===== config.mk =====
export PLATFORM = asap7
export DESIGN_NAME = sw_debounce
export DESIGN_NICKNAME = d
export VERILOG_FILES = /design/src/rtl/sw_debounce.sv
export SDC_FILE = /design/constraint.sdc
export NUM_CORES = 1
export LEC_CHECK = 0
export BUFFER_PORTS_ARGS = -buffer_cell BUFx4_ASAP7_75t_R
export CAP_MARGIN = 10
export CORE_MARGIN = 1
export CORE_UTILIZATION = 65
export CORNER = TC
export DETAILED_ROUTE_END_ITERATION = 16
export PLACE_DENSITY = 0.92
export SYNTH_ARGS = -nofsm -noshare
export SYNTH_HDL_FRONTEND = slang
export SYNTH_SLANG_ARGS = --single-unit

===== constraint.sdc =====
# times in ps, capacitances in fF
create_clock -name clk -period 539 [get_ports clk]
set_input_delay 107.8 -clock clk [delete_from_list [all_inputs] [get_ports clk]]
set_output_delay 107.8 -clock clk [all_outputs]
set_load 0.5 [all_outputs]

===== src/rtl/sw_debounce.sv =====
// Slide-switch conditioner: two-flop synchroniser, per-bit debounce counter,
// registered clean levels with rise/fall/changed strobes.
module sw_debounce #(
    parameter int WIDTH         = 8,
    parameter int STABLE_CYCLES = 100000
) (
    input  logic             clk,
    input  logic             rst,
    input  logic [WIDTH-1:0] sw,
    output logic [WIDTH-1:0] sw_o,
    output logic [WIDTH-1:0] rise,
    output logic [WIDTH-1:0] fall,
    output logic             changed
);

    localparam int CW = (STABLE_CYCLES > 1) ? $clog2(STABLE_CYCLES) : 1;
    localparam logic [CW-1:0] CNT_MAX = CW'(STABLE_CYCLES - 1);
    localparam logic [CW-1:0] CNT_ONE = CW'(1);

    logic [WIDTH-1:0] sync1_q, sync2_q;
    logic [WIDTH-1:0] sw_q, sw_d;
    logic [WIDTH-1:0] rise_q, rise_d;
    logic [WIDTH-1:0] fall_q, fall_d;
    logic             changed_q, changed_d;
    logic [CW-1:0]    cnt_q [WIDTH];
    logic [CW-1:0]    cnt_d [WIDTH];

    // A bit is qualifying whenever its synchronised level differs from the
    // clean level; any return to the clean level restarts the count.
    always_comb begin
        sw_d   = sw_q;
        rise_d = '0;
        fall_d = '0;
        cnt_d  = cnt_q;
        for (int i = 0; i < WIDTH; i++) begin
            if (sync2_q[i] != sw_q[i]) begin
                if (cnt_q[i] == CNT_MAX) begin
                    sw_d[i]   = sync2_q[i];
                    rise_d[i] = sync2_q[i];
                    fall_d[i] = ~sync2_q[i];
                    cnt_d[i]  = '0;
                end else begin
                    cnt_d[i] = cnt_q[i] + CNT_ONE;
                end
            end else begin
                cnt_d[i] = '0;
            end
        end
        changed_d = |(rise_d | fall_d);
    end

    always_ff @(posedge clk) begin
        if (rst) begin
            sync1_q   <= '0;
            sync2_q   <= '0;
            sw_q      <= '0;
            rise_q    <= '0;
            fall_q    <= '0;
            changed_q <= 1'b0;
            for (int i = 0; i < WIDTH; i++) begin
                cnt_q[i] <= '0;
            end
        end else begin
            sync1_q   <= sw;
            sync2_q   <= sync1_q;
            sw_q      <= sw_d;
            rise_q    <= rise_d;
            fall_q    <= fall_d;
            changed_q <= changed_d;
            for (int i = 0; i < WIDTH; i++) begin
                cnt_q[i] <= cnt_d[i];
            end
        end
    end

    assign sw_o    = sw_q;
    assign rise    = rise_q;
    assign fall    = fall_q;
    assign changed = changed_q;

endmodule


===== asap7_excerpts/config.mk =====
# Some lines of asap7/config.mk
# A value set with ?= is a default, which the design's own settings replace.
export DONT_USE_CELLS          = *x1p*_ASAP7* *xp*_ASAP7*
export DONT_USE_CELLS          += SDF* ICG*
export IO_PLACER_H             ?= M4
export IO_PLACER_V             ?= M5
export PLACE_DENSITY ?= 0.60
export MIN_ROUTING_LAYER       ?= M2
export MIN_CLK_ROUTING_LAYER   ?= M4
export MAX_ROUTING_LAYER       ?= M7

===== asap7_excerpts/tech.lef =====
# Some lines of asap7/lef/asap7_tech_1x_201209.lef
LAYER M2
  TYPE ROUTING ;
  DIRECTION HORIZONTAL ;
  WIDTH 0.018 ;
  PITCH 0.045 0.036 ;
END M2
LAYER M3
  TYPE ROUTING ;
  DIRECTION VERTICAL ;
  PITCH 0.036 ;
  WIDTH 0.018 ;
END M3
LAYER M4
  TYPE ROUTING ;
  DIRECTION HORIZONTAL ;
  PITCH 0.048 ;
  WIDTH 0.024 ;
END M4
LAYER M5
  TYPE ROUTING ;
  DIRECTION VERTICAL ;
  PITCH 0.048 ;
  WIDTH 0.024 ;
END M5
LAYER M6
  TYPE ROUTING ;
  DIRECTION HORIZONTAL ;
  PITCH 0.064 ;
  WIDTH 0.032 ;
END M6
LAYER M7
  TYPE ROUTING ;
  DIRECTION VERTICAL ;
  PITCH 0.064 ;
  WIDTH 0.032 ;
  TYPE ROUTING ;
  DIRECTION VERTICAL ;
END M7
# Some lines of asap7/lef/asap7sc7p5t_28_R_1x_220121a.lef
SITE asap7sc7p5t
  CLASS CORE ;
  SIZE 0.054 BY 0.270 ;
END asap7sc7p5t

===== asap7_excerpts/setRC.tcl =====
# Some lines of asap7/setRC.tcl
# Resistance in kohm and capacitance in fF, per um of wire. Final timing uses extracted values instead.
set_layer_rc -layer M2 -resistance 4.62311E-02 -capacitance 1.84542E-01
set_layer_rc -layer M3 -resistance 3.63251E-02 -capacitance 1.53955E-01
set_layer_rc -layer M4 -resistance 2.03083E-02 -capacitance 1.89434E-01
set_layer_rc -layer M5 -resistance 1.93005E-02 -capacitance 1.71593E-01
set_layer_rc -layer M6 -resistance 1.18619E-02 -capacitance 1.76146E-01
set_layer_rc -layer M7 -resistance 1.25311E-02 -capacitance 1.47030E-01
set_wire_rc -signal -resistance 3.23151E-02 -capacitance 1.73323E-01
set_wire_rc -clock -resistance 5.13971E-02 -capacitance 1.44549E-01

===== asap7_excerpts/cells.lib =====
/* Parts of the Liberty data used for synthesis and timing (excerpt, values as in the source). It
   holds, for a selection of cell families, the type with the most instances after synthesis of run
   1. It also covers part of the worst setup path after layout of run 1. Some of that path's arcs
   have their delay table, with only the index points near the path's slews and loads. Where several
   tables fit an arc's edges, the slowest sets its delay; tables that set no delay on this path are
   left out. All files have the units and conditions of the first. Other cells, attributes and
   tables are omitted. */
/* asap7/lib/NLDM/asap7sc7p5t_SEQ_RVT_TT_nldm_220123.lib */
library (asap7sc7p5t_SEQ_RVT_TT_nldm_220123) {
  delay_model : table_lookup;
  capacitive_load_unit (1,ff);
  leakage_power_unit : "1pW";
  time_unit : "1ps";
  voltage_unit : "1V";
  input_threshold_pct_fall : 50;
  input_threshold_pct_rise : 50;
  nom_temperature : 25;
  nom_voltage : 0.7;
  output_threshold_pct_fall : 50;
  output_threshold_pct_rise : 50;
  slew_lower_threshold_pct_fall : 10;
  slew_lower_threshold_pct_rise : 10;
  slew_upper_threshold_pct_fall : 90;
  slew_upper_threshold_pct_rise : 90;
  operating_conditions (PVT_0P7V_25C) {
    process : 1;
    temperature : 25;
    voltage : 0.7;
  }
  lu_table_template (delay_template_7x7) {
    variable_1 : input_net_transition;
    variable_2 : total_output_net_capacitance;
  }
  cell (DFFHQNx1_ASAP7_75t_R) {
    area : 0.2916;
    leakage_power () {
      value : 229.737;
    }
    pin (QN) {
      direction : output;
      function : "IQN";
      timing () {
        related_pin : "CLK";
        timing_sense : non_unate;
        timing_type : rising_edge;
        cell_fall (delay_template_7x7) {
          index_1 ("10, 20");
          index_2 ("1.44, 2.88, 5.76");
          values ( \
            "52.3665, 60.6831, 73.1098", \
            "55.6394, 63.9543, 76.3841" \
          );
        }
      }
    }
    pin (CLK) {
      direction : input;
      capacitance : 0.474736;
    }
    pin (D) {
      direction : input;
      capacitance : 0.558822;
    }
    ff (IQN,IQNN) {
      clocked_on : "CLK";
      next_state : "!D";
    }
  }
}
/* asap7/lib/NLDM/asap7sc7p5t_SIMPLE_RVT_TT_nldm_211120.lib.gz */
library (asap7sc7p5t_SIMPLE_RVT_TT_nldm_211120) {
  lu_table_template (delay_template_7x7_x1) {
    variable_1 : input_net_transition;
    variable_2 : total_output_net_capacitance;
  }
  cell (AND2x4_ASAP7_75t_R) {
    area : 0.1458;
    pin (Y) {
      direction : output;
      function : "(A * B)";
      timing () {
        related_pin : "B";
        timing_sense : positive_unate;
        timing_type : combinational;
        cell_rise (delay_template_7x7_x1) {
          index_1 ("10, 20");
          index_2 ("2.88, 5.76, 11.52");
          values ( \
            "20.1789, 23.7591, 30.0405", \
            "23.3771, 26.9482, 33.2286" \
          );
        }
      }
    }
    pin (A) {
      direction : input;
      capacitance : 1.02282;
    }
    pin (B) {
      direction : input;
      capacitance : 0.986417;
    }
  }
  cell (AND3x1_ASAP7_75t_R) {
    area : 0.08748;
    leakage_power () {
      value : 100.76;
    }
    pin (Y) {
      direction : output;
      function : "(A * B * C)";
    }
    pin (A) {
      direction : input;
      capacitance : 0.589755;
    }
    pin (B) {
      direction : input;
      capacitance : 0.553015;
    }
    pin (C) {
      direction : input;
      capacitance : 0.55229;
    }
  }
  cell (NAND2x1_ASAP7_75t_R) {
    area : 0.08748;
    leakage_power () {
      value : 91.2355;
    }
    pin (Y) {
      direction : output;
      function : "(!A) + (!B)";
    }
    pin (A) {
      direction : input;
      capacitance : 0.990183;
    }
    pin (B) {
      direction : input;
      capacitance : 0.990331;
    }
  }
  cell (OR5x1_ASAP7_75t_R) {
    area : 0.11664;
    pin (Y) {
      direction : output;
      function : "(A) + (B) + (C) + (D) + (E)";
      timing () {
        related_pin : "E";
        timing_sense : positive_unate;
        timing_type : combinational;
        cell_fall (delay_template_7x7_x1) {
          index_1 ("40, 80");
          index_2 ("1.44, 2.88, 5.76, 11.52");
          values ( \
            "56.1852, 63.4548, 75.3126, 95.836", \
            "61.1164, 68.4875, 80.4544, 101.062" \
          );
        }
      }
    }
    pin (A) {
      direction : input;
      capacitance : 0.516661;
    }
    pin (B) {
      direction : input;
      capacitance : 0.469667;
    }
    pin (C) {
      direction : input;
      capacitance : 0.468006;
    }
    pin (D) {
      direction : input;
      capacitance : 0.468636;
    }
    pin (E) {
      direction : input;
      capacitance : 0.505944;
    }
  }
  cell (XOR2x2_ASAP7_75t_R) {
    area : 0.16038;
    pin (Y) {
      direction : output;
      function : "(A * !B) + (!A * B)";
      timing () {
        related_pin : "B";
        timing_sense : negative_unate;
        timing_type : combinational;
        when : "A";
        cell_rise (delay_template_7x7_x1) {
          index_1 ("20, 40");
          index_2 ("1.44, 2.88");
          values ( \
            "37.7394, 41.5295", \
            "43.6157, 47.4716" \
          );
        }
      }
    }
    pin (A) {
      direction : input;
      capacitance : 0.920837;
    }
    pin (B) {
      direction : input;
      capacitance : 0.972031;
    }
  }
}

; ---- The excerpt's cells in the synthesized netlist of run 1
[synth_cells_by_type]
columns = lib_cell, count, area_um2
row1 = DFFHQNx1, 177, 51.613
row2 = AND3x1, 99, 8.661
row3 = NAND2x1, 84, 7.348
row4 = XOR2x2, 31, 4.972
row5 = OR5x1, 16, 1.866
row6 = AND2x4, 1, 0.146
row7 = types not in the excerpt (25), 344, 30.982
row8 = all cells, 752, 105.588

; ---- Worst setup path after layout of run 1, arc by arc
; With extracted wires. A load is pins plus wire; the timer also models wire resistance, so a delay can differ from the table's value at that load.
[layout_launch]
path_type = flip-flop to flip-flop
launch_clk_at_ps = 83.2
[layout_path_arcs]
columns = lib_cell, arc, edges, input_wire_delay_ps, input_transition_ps, fanout, load_fF, arc_delay_ps
row1 = DFFHQNx1, CLK -> QN, rise -> fall, 0.0, 15.6, 5, 3.95, 67.0
row2 = OR5x1, A -> Y, fall -> fall, 0.3, 43.3, 7, 6.55, 71.8
row3 = OR5x1, E -> Y, fall -> fall, 0.9, 58.2, 8, 6.24, 79.0
row4 = OR5x1, E -> Y, fall -> fall, 0.8, 55.8, 2, 1.80, 59.9
row5 = XOR2x2, B -> Y, fall -> rise, 0.2, 24.8, 1, 1.22, 38.5
row6 = AND2x4, B -> Y, rise -> rise, 0.1, 11.7, 1, 0.80, 18.1
[layout_capture]
t_arrival_ps = 420.0
required_ps = 609.1
slack_ps = 189.1

==> results summary, run 1 <==
The number of global-route vias before repair came out at 6177. The type of the tightest min-delay check is flip-flop to flip-flop. The detail-routed via count per cell came out at 7.14. The transition time of the tightest slew-check pin is 173 ps.

The static leakage came out at 107 nW. Data on the critical path is required at its endpoint by 609 ps. The total clock sinks came out at 177.

The die covers 217 um2. For this run, the leading register cell type out of synthesis is DFFHQNx1_ASAP7_75t_R. The first global-routing pass estimated 2.66 mm of wire.

The clock input transition at the sequential cells of the worst setup and hold paths came out at 16 ps. The number of distinct standard cells referenced by the synthesized netlist is 31. The worst ir drop on vdd is 2.18 mV. The wire length after detailed routing came out at 1.56 mm.

The capturing element type of the critical path is a flip-flop. The global router's overall resource usage is 9.20%. The initial core utilization is 67.0%.

The number of buffers on the longest clock path came out at 2. The final count of negative-setup-slack endpoints came out at 0. The CTS tree is built. The final layout net count is 797. The total power density per cell area is 6260 nW/um2. Setup repair after global routing left no endpoint under its margin.

The H-tree was split into 4 levels. The detail route stage leaves a number of antenna-violating nets equal to 0. In this run the vertical extent of the chip is 14.7 um. The final critical delay including setup and external delays came out at 350 ps. The worst setup path is launched from a flip-flop. The post-CTS setup buffer count is 0. The synthesized netlist occupies a cell area of 106 um2. The area of combinational cells with multiple inputs came out at 50.1 um2. The first-pass iteration count of the detailed router came out at 4. In this run the worst setup path begins at cnt_q[34]. The area fraction of the dominant cell type after synthesis is 48.9%.

The clock latency at the later pin of the worst-skew pair came out at 85 ps. The cell depth of the worst flop-to-flop path came out at 5. The total inserted antenna cells came out at 0.

After detailed routing, the average wire length per cell comes to 1.75 um. Based on the critical path, the design can be clocked at up to 2860 MHz. The number of clock buffers inserted by TritonCTS is 17. The synthesized instance count came out at 752.

The number of hold-repair buffers added at the cts stage came out at 0. The total congestion overflow after global routing came out at 0. The width of the die came out at 14.7 um.

At the end of routability-driven placement, the weighted congestion stood at 0.537. Yosys attributes the largest share of cell area to DFFHQNx1_ASAP7_75t_R, AND3x1_ASAP7_75t_R, NAND2x1_ASAP7_75t_R, XOR2x2_ASAP7_75t_R, AND2x2_ASAP7_75t_R. The remaining design rule violation count is 0. The hold violation count in the final report is 0. Counting the fill cells in the layout gives 676. The synthesis-to-layout area growth came out at 9.46%. In this run, the number of DRC markers left after iteration 0 of detailed routing was 134. The Yosys warning count came out at 1.

The biggest area contributor in the post-synthesis netlist is DFFHQNx1_ASAP7_75t_R. Pin placement for this block handled 35 I/O pins. The overall via count from detail_route is 6358. CTS placed an instance of BUFx4_ASAP7_75t_R at the clock tree root. The post-route clock period utilization is 64.9%. The final worst setup slack came out at 189 ps. In this run the worst path has a maximum fanout of 8.

Row generation in the floorplan step produced 46 rows. In this run the critical register-to-register path is launched from cnt_q[34]. The critical path is of the flip-flop to flip-flop type. The final standard cell utilization of the core came out at 73.3%. Once the clock tree was built, the resizer swapped 0 gates to a different size.

Entering global routing, the biggest net connects 27 pins. Cells with a size suffix above 1 make up 24.8% of the layout. The post-DP HPWL is 1.14 mm.

Summing the sequential cell areas from Yosys gives 48.9% of the chip area. Of all flip-flops after synthesis, the portion carrying an async set or reset was 0%. The number of nets produced by synthesis is 762. The flow ran to the end, and the final reports show no timing, DRC or antenna violations.

Setup total negative slack on the finished layout was measured at 0 ps. The mean instance size in the synthesized netlist is 0.140 um2. The flip-flop and latch count after synthesis came out at 177. Headroom to the max-slew limit came out at 45.9%. In the final layout, flip-flops and latches occupy 51.6 um2.

The total core area came out at 158 um2. The setup skew after layout came out at 5.52 ps. The count of input and output buffers came out at 34.

Overall power consumption after layout is estimated at 0.724 mW. Max-cap violations in this run came to 0. Following the worst setup path forward leads to its endpoint at cnt_q[50]. STA puts the critical path data arrival time at 420 ps.

The final count of pins violating max slew came to 0. In this run the critical register-to-register path is captured at cnt_q[50]. The post-placement setup slack is 153 ps. The minimum setup slack among reg-to-reg paths is 189 ps.
==> layer usage <==
metal / global-route usage [%] / wire, um
M2: 19.2 / 581
M3: 20.2 / 836
M4: 2.91 / 107
M5: 2.28 / 32
M6: 0 / 0
M7: 0 / 0
==> Yosys cell counts (all sizes together), types with 7 or more instances <==
library cell	number
NAND2	84
INV	56
OR5	18
AND3	101
XOR2	31
OR2	27
DFFHQN	177
OR3	45
BUF	19
OAI21	25
OA211	7
OR4	27
NOR2	24
XNOR2	8
AND4	33
AND2	51
==> worst max-delay path, cell delays in order (launching register included) <==
cell	delay [ps]
DFFHQNx1_ASAP7_75t_R	67
OR5x1_ASAP7_75t_R	72
OR5x1_ASAP7_75t_R	79
OR5x1_ASAP7_75t_R	60
XOR2x2_ASAP7_75t_R	39
AND2x4_ASAP7_75t_R	18
==> state kept, by name, summed over array words and instances (netlist names) <==
register	flops
cnt_q	136
fall	8
rise	8
sw_o	8
sync1_q	8
sync2_q	8
changed	1
==> cells by family after synthesis <==
group,synth area share (%)
AND/OR/NAND/NOR,37.0
flip-flops,48.9
buffers and inverters,3.67
AO/OA/AOI/OAI,4.46
XOR/XNOR,5.94
==> stage by stage <==
stage               area (um2)  hold WS [ps]  std cells
global placement           110          49.3        860
detailed placement         110          49.4        860
CTS                        116          46.8        891
floorplan                  106          48.9        752
global route               116          44.9        891
finish                     116          46.0        891
==> worst min path at each step <==
| stage | start | to | cells past startpoint |
|---|---|---|---|
| final | sync1_q[5] | sync2_q[5] | 1 |
| after global routing | sw[7] | sync1_q[7] | 2 |
| after CTS | sync1_q[5] | sync2_q[5] | 1 |
| after detailed placement | sync1_q[4] | sync2_q[4] | 1 |
| after global placement | sync1_q[5] | sync2_q[5] | 1 |
| after floorplan | sync1_q[0] | sync2_q[0] | 1 |
==> power by group <==
group | internal, mW | switching, mW | total, mW
Clock | 0.180 | 0.139 | 0.319
Combinational | 0.00500 | 0.00604 | 0.0111
Sequential | 0.392 | 0.00219 | 0.394
==> cell usage in the layout, fill, tap and decap left out, types with 2 or more instances in the layout <==
cell type / count
AND2x2_ASAP7_75t_R: 50
AND3x1_ASAP7_75t_R: 99
AND3x2_ASAP7_75t_R: 2
AND4x1_ASAP7_75t_R: 33
AND5x1_ASAP7_75t_R: 6
BUFx10_ASAP7_75t_R: 20
BUFx4_ASAP7_75t_R: 35
BUFx4f_ASAP7_75t_R: 4
DFFHQNx1_ASAP7_75t_R: 177
INVx1_ASAP7_75t_R: 56
INVx3_ASAP7_75t_R: 2
INVx5_ASAP7_75t_R: 3
NAND2x1_ASAP7_75t_R: 84
NOR2x1_ASAP7_75t_R: 24
NOR3x1_ASAP7_75t_R: 6
OA211x2_ASAP7_75t_R: 7
OA21x2_ASAP7_75t_R: 2
OAI21x1_ASAP7_75t_R: 25
OR2x2_ASAP7_75t_R: 25
OR2x4_ASAP7_75t_R: 2
OR3x1_ASAP7_75t_R: 45
OR4x1_ASAP7_75t_R: 26
OR5x1_ASAP7_75t_R: 16
OR5x2_ASAP7_75t_R: 2
XNOR2x2_ASAP7_75t_R: 7
XOR2x2_ASAP7_75t_R: 31
==> layout make-up <==
| class | instances | share of cell area [%] |
|---|---|---|
| inverters | 56 | 2.12 |
| multi-input cells | 500 | 43.3 |
| flip-flops and latches | 177 | 44.7 |
| well taps | 92 | 2.32 |
| repair buffers | 35 | 3.08 |
| clock inverters | 5 | 0.391 |
| clock buffers | 26 | 4.09 |
Power figures use the tool's default switching activity.
==> run 2: changes to the inputs <==
--- a/config.mk
+++ b/config.mk
@@ -5,13 +5,14 @@
 export SDC_FILE = /design/constraint.sdc
 export NUM_CORES = 1
 export LEC_CHECK = 0
+export ABC_AREA = 1
 export BUFFER_PORTS_ARGS = -buffer_cell BUFx4_ASAP7_75t_R
 export CAP_MARGIN = 10
 export CORE_MARGIN = 1
-export CORE_UTILIZATION = 65
+export CORE_UTILIZATION = 56
 export CORNER = TC
 export DETAILED_ROUTE_END_ITERATION = 16
-export PLACE_DENSITY = 0.92
+export PLACE_DENSITY = 0.84
 export SYNTH_ARGS = -nofsm -noshare
 export SYNTH_HDL_FRONTEND = slang
 export SYNTH_SLANG_ARGS = --single-unit
==> constraint.sdc (replaced) <==
# times in ps, capacitances in fF
create_clock -name clk -period 285 [get_ports clk]
set_input_delay 57 -clock clk [delete_from_list [all_inputs] [get_ports clk]]
set_output_delay 57 -clock clk [all_outputs]
set_load 0.5 [all_outputs]
==> run 2 against run 1 <==
Sequential power up 89%. Utilization down 9.2 points. Clock power is 120% higher. Clock skew is 1.3 ps higher. Sequential cell count is the same. Global-route usage fell by 1.4 points. Critical path depth grew 6. Critical path type unchanged. Critical endpoint is now cnt_q[81]. Largest power group unchanged.
==> results summary, run 2 <==
The flow ran to the end, and the final reports show no timing, DRC or antenna violations. Among the stages of the critical path, the cell type that occurs most often is NAND2x1_ASAP7_75t_R. The H-tree level count came out at 4. The row count is 54. The total clock sinks is 177.

The wire length per cell after detailed routing is 1.47 um. The critical path data arrival time came out at 336 ps. After synthesis, the largest family of logic cells by area is simple AND/OR/NAND/NOR gates. The core region is 216 um2. The commonest non-fill, non-tap cell in the layout is DFFHQNx1_ASAP7_75t_R.

Ranked by flip-flop count, first place goes to cnt_q. The final layout net count came out at 1050. The synthesized instance count is 972.

The count of input and output buffers came out at 34. The flip-flop and latch count after synthesis is 177. The static leakage came out at 127 nW.

Clock latency on the worst-skew pair, taken at its later pin, is 86 ps. The type of the tightest min-delay check is primary input to flip-flop. The worst register-to-register path ends at cnt_q[81]. The initial core utilization is 57.4%. Counting instances in the post-synthesis netlist gives the leading cell types as DFFHQNx1_ASAP7_75t_R, INVx1_ASAP7_75t_R, NAND2x1_ASAP7_75t_R. The number of distinct standard cells referenced by the synthesized netlist came out at 35. Across every metal layer, demand over resource in global routing totals 7.76%.

Measured on the finished design, the core utilization comes to 64.1%. In this run the horizontal extent of the chip is 16.9 um. The element type at the critical path start is a flip-flop. OpenSTA, run right after detailed placement, puts the worst setup slack at 19.1 ps.

For this run, the number of Yosys warnings is 1. The post-route clock period utilization came out at 93.3%. In this run switching power makes up 20.0% of total power.

The violation count after the first detailed-route iteration is 159. Counting every net in the synthesized netlist gives 982. The worst pin sits at a relative slew slack of 80.5%. After detailed placement, the design holds a cell count of 1121. The remaining design rule violation count is 0. The proportion of power drawn by combinational gates came out at 2.2%. The library cells used most frequently in the layout, excluding fill and tap cells, are DFFHQNx1_ASAP7_75t_R, INVx1_ASAP7_75t_R, NAND2x1_ASAP7_75t_R.

The final critical delay including setup and external delays came out at 266 ps. Once detail routing completed, the nets flagged for antenna violations numbered 0. The total congestion overflow after global routing is 0. The internal power of the cells totals 1.19 mW. The number of standard cells in the final layout excluding fillers came out at 1161.

The register share of total power is 49.8%. The transition time of the tightest slew-check pin is 62.3 ps. The cell depth of the worst flop-to-flop path came out at 11. The filler cell count in the final layout came out at 1077.

The first-pass iteration count of the detailed router is 4. The number of global-route vias before repair came to 7096. The area fraction of the dominant cell type after synthesis came out at 41.7%.

The most instantiated library cell after synthesis is DFFHQNx1_ASAP7_75t_R. The number of stages on the worst setup path is 11. The overall via count from detail_route came out at 7288. The hold violation count in the final report is 0.

The final count of negative-setup-slack endpoints came out at 0. On the critical path the largest part of the delay comes from simple AND/OR/NAND/NOR gates. The number of clock buffers inserted by TritonCTS came out at 17. The mapped netlist covers 124 um2. The maximum net fanout on the critical path is 4. The register area came out at 51.6 um2. The post-cts sizing count came out at 0.

Setup repair after global routing left no endpoint under its margin. After Yosys synthesis, and, or, nand and nor cells account for 40.8% of the synthesized area. The portion of total power attributed to the clock network came out at 48.0%. After clock tree synthesis, the flow added hold-fix buffers numbering 7.

The detail-routed via count per cell is 6.28. Among all flip-flop cells after synthesis, the most frequent one is DFFHQNx1_ASAP7_75t_R. TritonCTS built the clock tree. The final count of pins violating max slew was 0. After Yosys synthesis, full adders, half adders and majority gates account for 0% of the synthesized area.

The final worst setup slack came out at 19.0 ps. Across the VDD grid, the largest voltage drop is 4.11 mV. By area the synthesized netlist is led by DFFHQNx1_ASAP7_75t_R, NAND2x1_ASAP7_75t_R, NOR2x1_ASAP7_75t_R, AND3x1_ASAP7_75t_R, INVx1_ASAP7_75t_R. Following the worst setup path forward leads to its endpoint at cnt_q[81].

Across the run, the number of max-cap violations was 0. The number of placed I/O pins came out at 35. The clock input transition at the sequential cells of the worst setup and hold paths came out at 19 ps. From synthesis to final layout, the design area changed by 11.7%.

The post-synthesis compound-gate area fraction is 5.93%. Entering global routing, the biggest net connects 23 pins. The delay contributed by the slowest stage of the critical path is 66 ps. In this run the power spent charging and discharging nets is 0.298 mW. CTS placed an instance of BUFx4_ASAP7_75t_R at the clock tree root. From bottom edge to top edge, the die measures 16.9 um. The cell with the largest stage delay on the worst path is DFFHQNx1_ASAP7_75t_R. A synthesized cell averages 0.127 um2. The total power density per cell area came out at 10800 nW/um2. For the final routed database, the setup TNS stands at 0 ps.

The synthesized design spends more area on one cell type than any other, namely DFFHQNx1_ASAP7_75t_R. The number of buffers on the longest clock path came out at 2. The post-synthesis share of cell area spent on xor and xnor gates came out at 4.40%. Traced cell by cell, the critical path runs through NOR2x2 -> NAND2x2 -> INVx1 -> NAND2x1 -> INVx1 -> AND2x2 -> INVx2 -> NOR2x1 -> NAND2x1 -> NAND2x1 -> NOR2x1. The wire length of the first global-routing pass is 2.98 mm. The worst setup path is captured at a flip-flop. The startpoint identified for the worst register-to-register timing path is cnt_q[68]. The sequential share of the synthesized area is 41.7%. The post-CTS setup buffer count is 0. In this run the most critical hold path is launched from sw[1]. The weighted congestion reported at the end of routability-driven placement came out at 0.563. The minimum setup slack among reg-to-reg paths is 19 ps. Timing would allow up to 3760 MHz.

The setup skew after layout came out at 6.82 ps. The category of the most critical setup path is flip-flop to flip-flop. Summing internal, switching and leakage power gives 1.49 mW.

The number of buffer and inverter stages on the critical path is 3. The wire length after detailed routing is 1.71 mm. The post-DP HPWL is 1.28 mm. The area of combinational cells with multiple inputs came out at 63.3 um2. The startpoint of the worst setup timing path is cnt_q[68]. The share of flip-flops with an asynchronous set or reset after synthesis is 0%.

The required arrival time at the worst endpoint came out at 355 ps. The post-route netlist has 23.6% of its cells at a drive strength greater than 1. The floorplan die area is 285 um2. The total inserted antenna cells is 0.

The flip-flop count of the largest register after layout came out at 136.
## run 2: cell count changes after synthesis, sizes merged, moves of 23 or more
cell,delta
NOR2,+94
NAND2,+43
NAND3,+25
OR4,-23
INV,+112
AO21,+28
OR3,-34
## run 2: final cells by class
class | instances | share of cell area, %
sequential | 177 | 37.3
inverter | 168 | 5.36
timing repair buffer | 65 | 4.55
clock buffer | 28 | 4.27
multi-input combinational | 611 | 45.8
tap | 108 | 2.28
clock inverter | 4 | 0.474
## run 2: logic make-up (layout without fill, tap and decap cells)
kind of cell	Yosys count	after routing
DFF	177	177
buffers and inverters	184	265
AOI/OAI and AO/OA	70	70
and+or+nand+nor	507	507
xor gates and xnor gates	34	34
## run 2: routing by layer
| layer | vias up | wire length (um) | track usage (%) | part of all wire, % |
|---|---|---|---|---|
| M2 | 3870 | 717 | 17.9 | 42 |
| M5 | 0 | 40 | 2.34 | 2.3 |
| M4 | 40 | 96 | 1.91 | 5.6 |
| M7 | - | 0 | 0 | 0 |
| M3 | 216 | 850 | 15.6 | 50 |
| M6 | 0 | 0 | 0 | 0 |
| M1 | 3162 | - | - | - |
## run 2: worst min path at each step
stage,endpoint,slack [ps],cells past startpoint
floorplan,sync2_q[0],49,1
global placement,sync2_q[6],49,1
detailed placement,sync2_q[5],49,1
CTS,sync1_q[0],0.2,2
global route,sync1_q[1],11,3
finish,sync1_q[1],14,3
## run 2: power groups by stage
stage,clock network (mW),registers (mW),logic (mW)
after global routing,0.745,0.741,0.0343
after detailed placement,0,0.768,0.0308
final,0.717,0.743,0.0326
after floorplan,0,0.768,0.0236
after CTS,0.725,0.743,0.0326
after global placement,0,0.768,0.0306
## run 2: worst reg2reg max path, stage delays in order, from the launching register on
cell and delay [ps]:
DFFHQNx1_ASAP7_75t_R 66, NOR2x2_ASAP7_75t_R 25, NAND2x2_ASAP7_75t_R 22, INVx1_ASAP7_75t_R 12
NAND2x1_ASAP7_75t_R 14, INVx1_ASAP7_75t_R 13, AND2x2_ASAP7_75t_R 25, INVx2_ASAP7_75t_R 12
NOR2x1_ASAP7_75t_R 15, NAND2x1_ASAP7_75t_R 22, NAND2x1_ASAP7_75t_R 13, NOR2x1_ASAP7_75t_R 12
## run 2: per-stage QoR
stage,hold WS (ps),instance area (um2)
floorplan,48.9,124
global placement,48.9,131
detailed placement,49.1,131
CTS,0.176,138
global route,10.9,138
finish,14.2,138
